<file path="config.mk">
export PLATFORM = asap7
export DESIGN_NAME = pass_monitor
export DESIGN_NICKNAME = d
export VERILOG_FILES = /design/src/rtl/pass_monitor.sv
export SDC_FILE = /design/constraint.sdc
export NUM_CORES = 1
export LEC_CHECK = 0
export ABC_AREA = 0
export BUFFER_PORTS_ARGS = -buffer_cell BUFx2_ASAP7_75t_R
export CAP_MARGIN = 30
export CORE_MARGIN = 2
export CORE_UTILIZATION = 25
export CORNER = BC
export DETAILED_ROUTE_END_ITERATION = 12
export PLACE_DENSITY = 0.54
export RECOVER_POWER = 50
export SYNTH_ARGS = -nofsm -noshare
export SYNTH_HDL_FRONTEND = slang
export SYNTH_SLANG_ARGS = --single-unit
</file>
<file path="constraint.sdc">
# times in ps, capacitances in fF
create_clock -name clk -period 490 [get_ports clk]
set_input_delay 73.5 -clock clk [delete_from_list [all_inputs] [get_ports clk]]
set_output_delay 73.5 -clock clk [all_outputs]
set_load 1 [all_outputs]
</file>
<file path="src/rtl/pass_monitor.sv">
// pass_monitor: qualifies the core's passed flag over a timed run and reports a registered verdict
module pass_monitor #(
  parameter int CNT_W          = 32,
  parameter int TIMEOUT        = 1000,
  parameter int CONFIRM_CYCLES = 4
) (
  input  logic             clk,
  input  logic             reset,
  input  logic             start,
  input  logic             abort,
  input  logic             passed,
  output logic             busy,
  output logic             done,
  output logic             pass,
  output logic             fail,
  output logic             timeout,
  output logic [CNT_W-1:0] cycles,
  output logic [7:0]       glitches
);
  localparam int CW = $clog2(CONFIRM_CYCLES + 1);
  typedef enum logic [2:0] {IDLE, RUN, CONFIRM, PASS, FAIL} state_t;
  state_t           state, state_n;
  logic [CW-1:0]    cnt, cnt_n;
  logic [CNT_W-1:0] cycles_n;
  logic [7:0]       glitches_n;
  logic             pass_n, fail_n, timeout_n;
  logic             run, hit, expire;
  always_comb begin
    run        = state == RUN || state == CONFIRM;
    hit        = passed && (state == RUN ? CONFIRM_CYCLES == 1 : cnt + CW'(1) == CW'(CONFIRM_CYCLES));
    expire     = cycles == CNT_W'(TIMEOUT - 1);
    state_n    = state;
    cnt_n      = cnt;
    cycles_n   = cycles;
    glitches_n = glitches;
    pass_n     = pass;
    fail_n     = fail;
    timeout_n  = timeout;
    if (run) begin
      cycles_n = cycles + CNT_W'(1);
      if (abort) begin
        state_n = FAIL;
        fail_n  = 1'b1;
      end else if (hit) begin
        state_n = PASS;
        pass_n  = 1'b1;
      end else begin
        // cnt is always 0 in RUN, so a first high sample lands at 1
        if (passed) begin
          state_n = CONFIRM;
          cnt_n   = cnt + CW'(1);
        end else begin
          state_n    = RUN;
          cnt_n      = '0;
          glitches_n = (state == CONFIRM && glitches != 8'hff) ? glitches + 8'd1 : glitches;
        end
        if (expire) begin
          state_n   = FAIL;
          fail_n    = 1'b1;
          timeout_n = 1'b1;
        end
      end
    end else if (start) begin
      state_n    = RUN;
      cnt_n      = '0;
      cycles_n   = '0;
      glitches_n = '0;
      pass_n     = 1'b0;
      fail_n     = 1'b0;
      timeout_n  = 1'b0;
    end
  end
  always_ff @(posedge clk or negedge reset)
    if (!reset) begin
      state    <= IDLE;
      cnt      <= '0;
      cycles   <= '0;
      glitches <= '0;
      pass     <= 1'b0;
      fail     <= 1'b0;
      timeout  <= 1'b0;
      busy     <= 1'b0;
      done     <= 1'b0;
    end else begin
      state    <= state_n;
      cnt      <= cnt_n;
      cycles   <= cycles_n;
      glitches <= glitches_n;
      pass     <= pass_n;
      fail     <= fail_n;
      timeout  <= timeout_n;
      busy     <= state_n == RUN || state_n == CONFIRM;
      done     <= state_n == PASS || state_n == FAIL;
    end
endmodule

</file>
==> qor.txt, run 1 <==
Post-DRT Antenna Nets = 0
Final period util = 57.2%
Max Slew Vio Count = 0
Worst VDD drop = 2.63 mV
DIE WIDTH = 17.2 um
Status = finished clean
CP endpoint = glitches[1]
Setup Skew = 4.03 ps
1st-iter DRT viols = 153
RSZ-0062 raised after global routing = no
Cell internal pwr = 271 uW
Clk network pwr share = 21.8%
Layout Utilization = 30.8%
Syn avg cell area = 0.131 sq um
Routed vias/inst = 6.36
Highest-delay cell along the critical path = AO21x1
Die area = 295 sq um
# IOs = 50
Initial Util = 25.6%
CP top delay family = compound AO/OA/AOI/OAI gates
Seq pwr share = 32.1%
Core area = 169 sq um
Vias in the first global route = 2871
R2R depth = 6
Largest net degree at the start of global routing = 52
Max layer used = M5
Routed length on M2 = 412 um
DRC Markers = 0
Tot GR Track Use = 4.03%
Post-synth cell types = 30
Worst setup EP type = register
CTS Buf Count = 5
PD cells = 8870 nW/um^2
Sw Ratio = 41.4%
Vias after detailed routing = 3346
Reg-to-reg setup timing slack = 210 ps
Hold Path Class = register to register
Post-synth top flop = DFFASRHQNx1
Synth Register Bits = 51
Drt pass-1 iters = 4
Crit-path max FO = 34
RD Place Congestion = 0.526
CTS tree = done
Fin crit period = 280 ps
Fin cells = 526
Seq/Total Area, Yosys = 44.6%
Number of nets in the layout = 434
Critical path class = register to register
H-tree depth = 2
Reg2reg end = glitches[1]
Cts hold-fix bufs = 0
Setup TNS = 0 ps
Layout cell share with drive strength beyond 1 = 28.1%
Static Leakage = 0.0254 uW
FFs w/ async S/R, synth = 100%
Post-Syn Instances = 331
Die H = 17.2 um
Critical path launch point = state[1]
CP required = 523 ps
Reg2Reg Launch Point = state[1]
Dpl cell area = 51.1 sq um
Final instance area = 52.1 sq um
Mapped cell area = 43.3 sq um
CP startpoint kind = register
HPWL after detailed placement = 760 um
Final Hold Fails = 0
M3 routed WL = 457 um
Worst Path Buf+Inv = 0
Synth warn = 1
# diodes = 0
Site row count = 48
Critical path depth = 6
Worst-Skew Late Latency = 46 ps
Port bufs = 49
Relative slew margins = 45.8%
Comb pwr share = 46.1%
CTS clock-pin slew for the worst setup and hold paths = 23 ps
CP Data Arrival Time = 313 ps
Post-CTS sizing = 0
Max Cap Viol = 0
CTS Sinks = 51
Critical path, cell by cell = XOR2x2 > AO21x1 > OA21x2 > OR3x1 > XNOR2x2 > AND2x2
Congestion Overflow GR = 0
Switching power = 191 uW
Area grow syn2layout = 20.4%
Inst Count DP = 518
Setup repair bufs after CTS = 0
CP max stage delay = 75 ps
First-pass GRT wire length = 1540 um
Highest clock rate = 3.57 GHz
Routed wl M4 = 105 um
Final setup viols = 0
Final wirelength = 992 um
Clock Tree Buf Depth = 2
Slew @ Worst Pin = 174 ps
Routed len/inst = 1.89 um
Clock root buffer = BUFx4
## registers in the layout (all words and copies together) (netlist names)
register,flops
done,1
cycles,32
pass,1
fail,1
glitches,8
cnt,3
timeout,1
busy,1
state,3
## cell usage after synthesis (4+ instances only)
| master | n | area, sq um |
|---|---|---|
| OAI21x1 | 5 | 0.583 |
| AND2x2 | 12 | 1.05 |
| OR3x1 | 24 | 2.10 |
| NOR2x1 | 21 | 1.84 |
| AND5x1 | 6 | 0.700 |
| OR5x1 | 4 | 0.467 |
| AND4x1 | 4 | 0.408 |
| OR2x2 | 13 | 1.14 |
| NAND2x1 | 8 | 0.700 |
| INVx1 | 66 | 2.89 |
| AND3x1 | 21 | 1.84 |
| OA21x2 | 13 | 1.33 |
| AOI21x1 | 4 | 0.467 |
| BUFx2 | 6 | 0.437 |
| AO21x1 | 28 | 2.45 |
| DFFASRHQNx1 | 51 | 19.3 |
| OA211x2 | 16 | 1.87 |
| XNOR2x2 | 5 | 0.802 |
| OR4x1 | 9 | 0.919 |
## final cells by class
cell class,count,area (sq um)
Tap cell,96,2.80
Multi-Input combinational cell,205,20.3
Clock inverter,1,0.0729
Fill cell,842,117
Clock buffer,7,0.919
Timing Repair Buffer,49,3.57
Tie cell,51,2.23
Sequential cell,51,19.3
Inverter,66,2.89
## metrics by stage
stage                     power [uW]  hold WS [ps]  worst slack (ps)
after floorplan                  331          36.9               265
after global placement           365          38.3               192
after detailed placement         367          39.1               189
after CTS                        467          39.4               206
after global routing             484          41.2               200
final                            462          39.3               210
## power by group through the flow
stage	combinational [uW]	clock [uW]	sequential [uW]
2_1_floorplan	184	0	147
3_3_place_gp	214	0	152
3_5_place_dp	214	0	152
4_1_cts	215	103	149
5_1_grt	225	108	150
6_report	213	101	149
## logic make-up after synthesis
family | after synthesis | share of synthesized area, %
flip-flops | 51 | 44.6
AO/OA/AOI/OAI | 75 | 18.2
XOR/XNOR | 6 | 2.22
buffers and inverters | 74 | 8.35
AND/OR/NAND/NOR | 124 | 26.5
other | 1 | 0.101
## worst min-delay path by stage
| stage | start | to | slack, ps | cells after the start |
|---|---|---|---|---|
| 3_5_place_dp | pass | pass | 39 | 1 |
| 4_1_cts | pass | pass | 39 | 1 |
| 6_report | pass | pass | 39 | 1 |
| 5_1_grt | pass | pass | 41 | 1 |
| 2_1_floorplan | pass | pass | 37 | 1 |
| 3_3_place_gp | pass | pass | 38 | 1 |
## layout by cell type, fill, tap and decap left out, types with 5 or more instances in the layout
master	instances
XNOR2x2	5
OR2x2	13
DFFASRHQNx1	51
OR3x1	24
OA21x2	13
AND5x1	6
TIEHIx1	51
OA211x2	16
OAI21x1	5
AO21x1	28
INVx1	66
BUFx2	49
OR4x1	9
AND3x1	21
NAND2x1	8
BUFx4	5
NOR2x1	21
AND2x2	12
## routing by layer
layer	vias to the layer above	global-route usage, %
M3	178	7.55
M2	1879	9.26
M4	24	2.13
M1	1265	-
M7	-	0
M6	0	0
M5	0	0.688
## worst reg2reg max path: cells and delay by family, from the launching register on
family,cells,stage delay [ps]
compound gates,2,117
xor+xnor,2,60
flops,1,57
simple gates,2,35
Note: power is estimated with default switching activity, not from simulation.
==> run 2: changes to the inputs <==
PLACE_DENSITY = 0.56   (was 0.54)
clock period = 250 ps   (was 490 ps; I/O delays follow)
==> qor.txt, run 2 (synthesis gave the netlist of run 1 again) <==
Static Leakage = 0.0269 uW (was 0.0254 uW)
Vias in the first global route = 3159 (was 2871)
CP required = 282 ps (was 523 ps)
HPWL after detailed placement = 798 um (was 760 um)
Hold Path Class = input port to register (was register to register)
Reg with most FFs = cycles (unchanged)
Worst setup EP type = register (unchanged)
Clock root buffer = BUFx4 (unchanged)
First-pass GRT wire length = 1620 um (was 1540 um)
Setup repair bufs after CTS = 0 (unchanged)
Congestion Overflow GR = 0 (unchanged)
DRC Markers = 0 (unchanged)
CTS clock-pin slew for the worst setup and hold paths = 21 ps (was 23 ps)
Site row count = 48 (unchanged)
CP startpoint kind = register (unchanged)
Final period util = 92.3% (was 57.2%)
Routed len/inst = 1.90 um (was 1.89 um)
RSZ-0062 raised after global routing = no (unchanged)
Worst-Skew Late Latency = 46 ps (about the same)
CTS Buf Count = 5 (unchanged)
Layout cell share with drive strength beyond 1 = 30.2% (was 28.1%)
Final setup viols = 0 (unchanged)
# IOs = 50 (unchanged)
H-tree depth = 2 (unchanged)
Max Slew Vio Count = 0 (unchanged)
Final Hold Fails = 0 (unchanged)
Worst VDD drop = 4.96 mV (was 2.63 mV)
Routed vias/inst = 6.24 (was 6.36)
Tot GR Track Use = 4.24% (was 4.03%)
Reg2reg end = done (was glitches[1])
Area grow syn2layout = 22.3% (was 20.4%)
Critical path class = register to register (unchanged)
Die area = 295 sq um (unchanged)
Largest registers = cycles x32, glitches x8 (unchanged)
Max reg flops = 32 (unchanged)
RD Place Congestion = 0.531 (was 0.526)
Reg2Reg Launch Point = cycles[15] (was state[1])
Status = finished clean (unchanged)
Area of the multi-input gates = 20.3 sq um (unchanged)
Drt pass-1 iters = 3 (was 4)
Commonest non-fill, non-tap cell in the layout = INVx1 (unchanged)
Post-DRT Antenna Nets = 0 (unchanged)
CP endpoint = done (was glitches[1])
Setup TNS = 0 ps (unchanged)
R2R depth = 7 (was 6)
Critical path launch point = cycles[15] (was state[1])
1st-iter DRT viols = 73 (was 153)
Register area = 19.3 sq um (unchanged)
Final instance area = 53.0 sq um (was 52.1 sq um)
Fin crit period = 231 ps (was 280 ps)
# diodes = 0 (unchanged)
Vias after detailed routing = 3365 (was 3346)
Final wirelength = 1020 um (was 992 um)
CTS tree = done (unchanged)
Cts hold-fix bufs = 0 (unchanged)
Largest net degree at the start of global routing = 52 (unchanged)
Port bufs = 49 (unchanged)
CTS Sinks = 51 (unchanged)
Initial Util = 25.6% (unchanged)
PD cells = 16700 nW/um^2 (was 8870 nW/um^2)
Setup Skew = 4.43 ps (was 4.03 ps)
Max Cap Viol = 0 (unchanged)
Slew @ Worst Pin = 182 ps (was 174 ps)
Clock Tree Buf Depth = 2 (unchanged)
Core area = 169 sq um (unchanged)
Post-CTS sizing = 0 (unchanged)
Dpl cell area = 52.4 sq um (was 51.1 sq um)
CP Data Arrival Time = 262 ps (was 313 ps)
Number of nets in the layout = 448 (was 434)
Crit-path max FO = 6 (was 34)
DIE WIDTH = 17.2 um (unchanged)
Fillers = 847 (was 842)
Most frequent cells in the layout = 66 x INVx1, 52 x BUFx2, 51 x DFFASRHQNx1, 51 x TIEHIx1, 28 x AO21x1 (was 66 x INVx1, 51 x DFFASRHQNx1, 51 x TIEHIx1)
Reg-to-reg setup timing slack = 19 ps (was 210 ps)
Highest clock rate = 4.33 GHz (was 3.57 GHz)
Die H = 17.2 um (unchanged)
Relative slew margins = 43.2% (was 45.8%)
==> run 2: final cells by class <==
| class | instances | share of cell area, % |
|---|---|---|
| Clock buffer | 6 | 1.10 |
| Tap cell | 96 | 5.28 |
| Multi-Input combinational cell | 205 | 38.3 |
| Timing Repair Buffer | 63 | 9.00 |
| Clock inverter | 1 | 0.138 |
| Sequential cell | 51 | 36.5 |
| Inverter | 66 | 5.45 |
| Tie cell | 51 | 4.21 |
==> run 2: metal layers <==
layer,routed length (um),global-route usage (%),vias to the layer above
M4,95,1.94,27
M3,478,8.07,171
M1,-,-,1292
M6,0,0,0
M2,431,9.70,1875
M7,0,0,-
M5,19,0.917,0
==> run 2: worst min-delay path by stage <==
stage,slack (ps),to,startpoint,depth (start not counted)
floorplan,21,busy,reset,0
global placement,41,pass,pass,1
detailed placement,40,timeout,timeout,1
CTS,14,cycles[2],start,3
global route,15,cycles[2],start,3
finish,17,cycles[2],start,3
==> run 2: where the power goes <==
group / switching (uW) / total [uW] / leakage (uW) / internal [uW]
sequential: 32.2 / 283 / 0.00520 / 251
combinational: 249 / 447 / 0.0212 / 199
clock: 99.9 / 156 / 0.000473 / 55.7
==> run 2: worst max-delay path, stage by stage (launching register included) <==
cell and delay (ps):
DFFASRHQNx1 56, AND4x1 26, AND5x1 32, AND5x1 41
AND2x2 25, AOI21x1 9, INVx1 9, AO32x1 18
==> run 2: per-stage QoR <==
| stage | std cells | setup WS (ps) | hold WS, ps | total power (uW) | utilization [%] |
|---|---|---|---|---|---|
| after global routing | 539 | 12.2 | 15.1 | 927 | 31.3 |
| final | 539 | 19.2 | 16.5 | 886 | 31.3 |
| after global placement | 532 | 24.1 | 40.6 | 737 | 30.9 |
| after detailed placement | 532 | 22.5 | 40.4 | 742 | 30.9 |
| after CTS | 539 | 19.9 | 14.4 | 895 | 31.3 |
| after floorplan | 381 | 24.8 | 20.6 | 649 | - |
==> run 3: changes to the inputs <==
CTS_CLUSTER_DIAMETER = 30   (was unset)
PLACE_DENSITY = 0.54   (was 0.56)
clock period = 230 ps   (was 250 ps; I/O delays follow)
==> qor.txt, run 3 (synthesis gave the netlist of run 1 again) <==
Critical path class = register to register (unchanged)
Clk network pwr share = 19.2% (was 17.6%)
Number of nets in the layout = 464 (was 448)
HPWL after detailed placement = 824 um (was 798 um)
Violated checks = negative hold slack
Final Hold Fails = 2 (was 0)
Inst Count DP = 548 (was 532)
Fillers = 860 (was 847)
Comb pwr share = 50.7% (was 50.5%)
Max Slew Vio Count = 0 (unchanged)
Clock Tree Buf Depth = 2 (unchanged)
CP Data Arrival Time = 267 ps (was 262 ps)
Switching power = 421 uW (was 381 uW)
Worst-Skew Late Latency = 46 ps (about the same)
Fin cells = 556 (was 539)
CTS Sinks = 51 (unchanged)
Routed len/inst = 1.87 um (was 1.90 um)
Vias in the first global route = 3088 (was 3159)
Static Leakage = 0.0292 uW (was 0.0269 uW)
Highest clock rate = 4.46 GHz (was 4.33 GHz)
Final wirelength = 1040 um (was 1020 um)
Routed wl M4 = 109 um (was 95 um)
Setup Skew = 4.05 ps (was 4.43 ps)
Worst VDD drop = 5.41 mV (was 4.96 mV)
Crit-path max FO = 10 (was 6)
Slew @ Worst Pin = 85.4 ps (was 182 ps)
CTS Buf Count = 5 (unchanged)
Post-CTS sizing = 0 (unchanged)
Tot GR Track Use = 4.27% (was 4.24%)
Initial Util = 25.6% (unchanged)
Sw Ratio = 41.4% (was 43.0%)
Layout cell share with drive strength beyond 1 = 32.8% (was 30.2%)
PD cells = 18600 nW/um^2 (was 16700 nW/um^2)
Largest net degree at the start of global routing = 34 (was 52)
Port bufs = 49 (unchanged)
CTS clock-pin slew for the worst setup and hold paths = 22 ps (was 21 ps)
CP startpoint kind = register (unchanged)
Routed vias/inst = 6.18 (was 6.24)
Post-DRT Antenna Nets = 0 (unchanged)
Commonest non-fill, non-tap cell in the layout = INVx1 (unchanged)
1st-iter DRT viols = 86 (was 73)
Hold Path Class = input port to asynchronous set/reset pin (was input port to register)
DRC Markers = 0 (unchanged)
Site row count = 48 (unchanged)
Max Cap Viol = 0 (unchanged)
Die area = 295 sq um (unchanged)
Vias after detailed routing = 3434 (was 3365)
CTS tree = done (unchanged)
Layout Utilization = 32.3% (was 31.3%)
Area grow syn2layout = 26.1% (was 22.3%)
Seq pwr share = 30.1% (was 31.9%)
Max reg flops = 32 (unchanged)
Core area = 169 sq um (unchanged)
Drt pass-1 iters = 4 (was 3)
Routed length on M2 = 430 um (was 431 um)
RSZ-0062 raised after global routing = no (unchanged)
Max layer used = M5 (unchanged)
Cts hold-fix bufs = 0 (unchanged)
Cell internal pwr = 595 uW (was 505 uW)
H-tree depth = 2 (unchanged)
First-pass GRT wire length = 1640 um (was 1620 um)
RD Place Congestion = 0.541 (was 0.531)
Largest registers = cycles x32, glitches x8 (unchanged)
# diodes = 0 (unchanged)
Final setup viols = 0 (unchanged)
# IOs = 50 (unchanged)
Setup repair bufs after CTS = 0 (unchanged)
Power Total = 1020 uW (was 886 uW)
DIE WIDTH = 17.2 um (unchanged)
CP required = 273 ps (was 282 ps)
Setup TNS = 0 ps (unchanged)
Worst setup EP type = register (unchanged)
Reg with most FFs = cycles (unchanged)
Status = finished with violations (was finished clean)
M3 routed WL = 485 um (was 478 um)
Congestion Overflow GR = 0 (unchanged)
Worst hold slack = -0.423 ps (was 16.5 ps)
Final period util = 97.5% (was 92.3%)
Fin crit period = 224 ps (was 231 ps)
Clock root buffer = BUFx4 (unchanged)
Most frequent cells in the layout = 66 x INVx1, 51 x DFFASRHQNx1, 51 x TIEHIx1, 51 x BUFx2 (was 66 x INVx1, 52 x BUFx2, 51 x DFFASRHQNx1, 51 x TIEHIx1, 28 x AO21x1)
Relative slew margins = 73.3% (was 43.2%)
Die H = 17.2 um (unchanged)
==> run 3: changes by cell type in the layout (fill, tap and decap cells not counted), sizes merged <==
| cell | delta |
|---|---|
| BUF | +17 |
==> run 3: worst paths after layout <==
kind | from | to | slack, ps | cells past startpoint
setup / recovery | cycles[0] | cycles[28] | 6 | 6
hold / removal | reset | glitches[1] | -0.4 | 1
setup reg to reg | cycles[0] | cycles[28] | 6 | 6
hold reg to reg | timeout | timeout | 40 | 1
max in group asynchronous | reset | cycles[8] | 152 | 2
min in group clk | start | cycles[2] | 11 | 3
==> run 3: routing by layer <==
metal	global-route usage (%)	vias to the layer above
M1	-	1325
M2	9.92	1910
M3	7.98	174
M4	2.05	25
M5	0.850	0
M6	0	0
M7	0	-
==> run 3: power groups by stage <==
stage	Sequential, uW	Clock (uW)	Combinational (uW)
floorplan	314	0	392
global placement	314	0	520
detailed placement	314	0	522
CTS	307	199	523
global route	309	207	546
finish	306	195	515
==> run 3: layout make-up <==
type / count / area (sq um) / area share (%)
sequential: 51 / 19.3 / 35.4
clock buffer: 7 / 0.758 / 1.39
inverter: 66 / 2.89 / 5.28
tie: 51 / 2.23 / 4.08
multi-input combinational: 205 / 20.3 / 37.2
tap: 96 / 2.80 / 5.12
timing repair buffer: 79 / 6.20 / 11.3
clock inverter: 1 / 0.102 / 0.187
==> run 3: critical path: stages (launching register included) <==
cell and delay [ps]:
DFFASRHQNx1 50, OR3x1 30, OR3x1 32, OR4x1 31, OR2x2 29, OA211x2 28, AO21x2 18
==> run 3: through the flow <==
stage	worst slack (ps)	instance area, sq um
floorplan	4.79	45.5
global placement	11.9	53.9
detailed placement	9.54	53.9
CTS	6.49	54.7
global route	0.401	54.6
finish	5.73	54.6
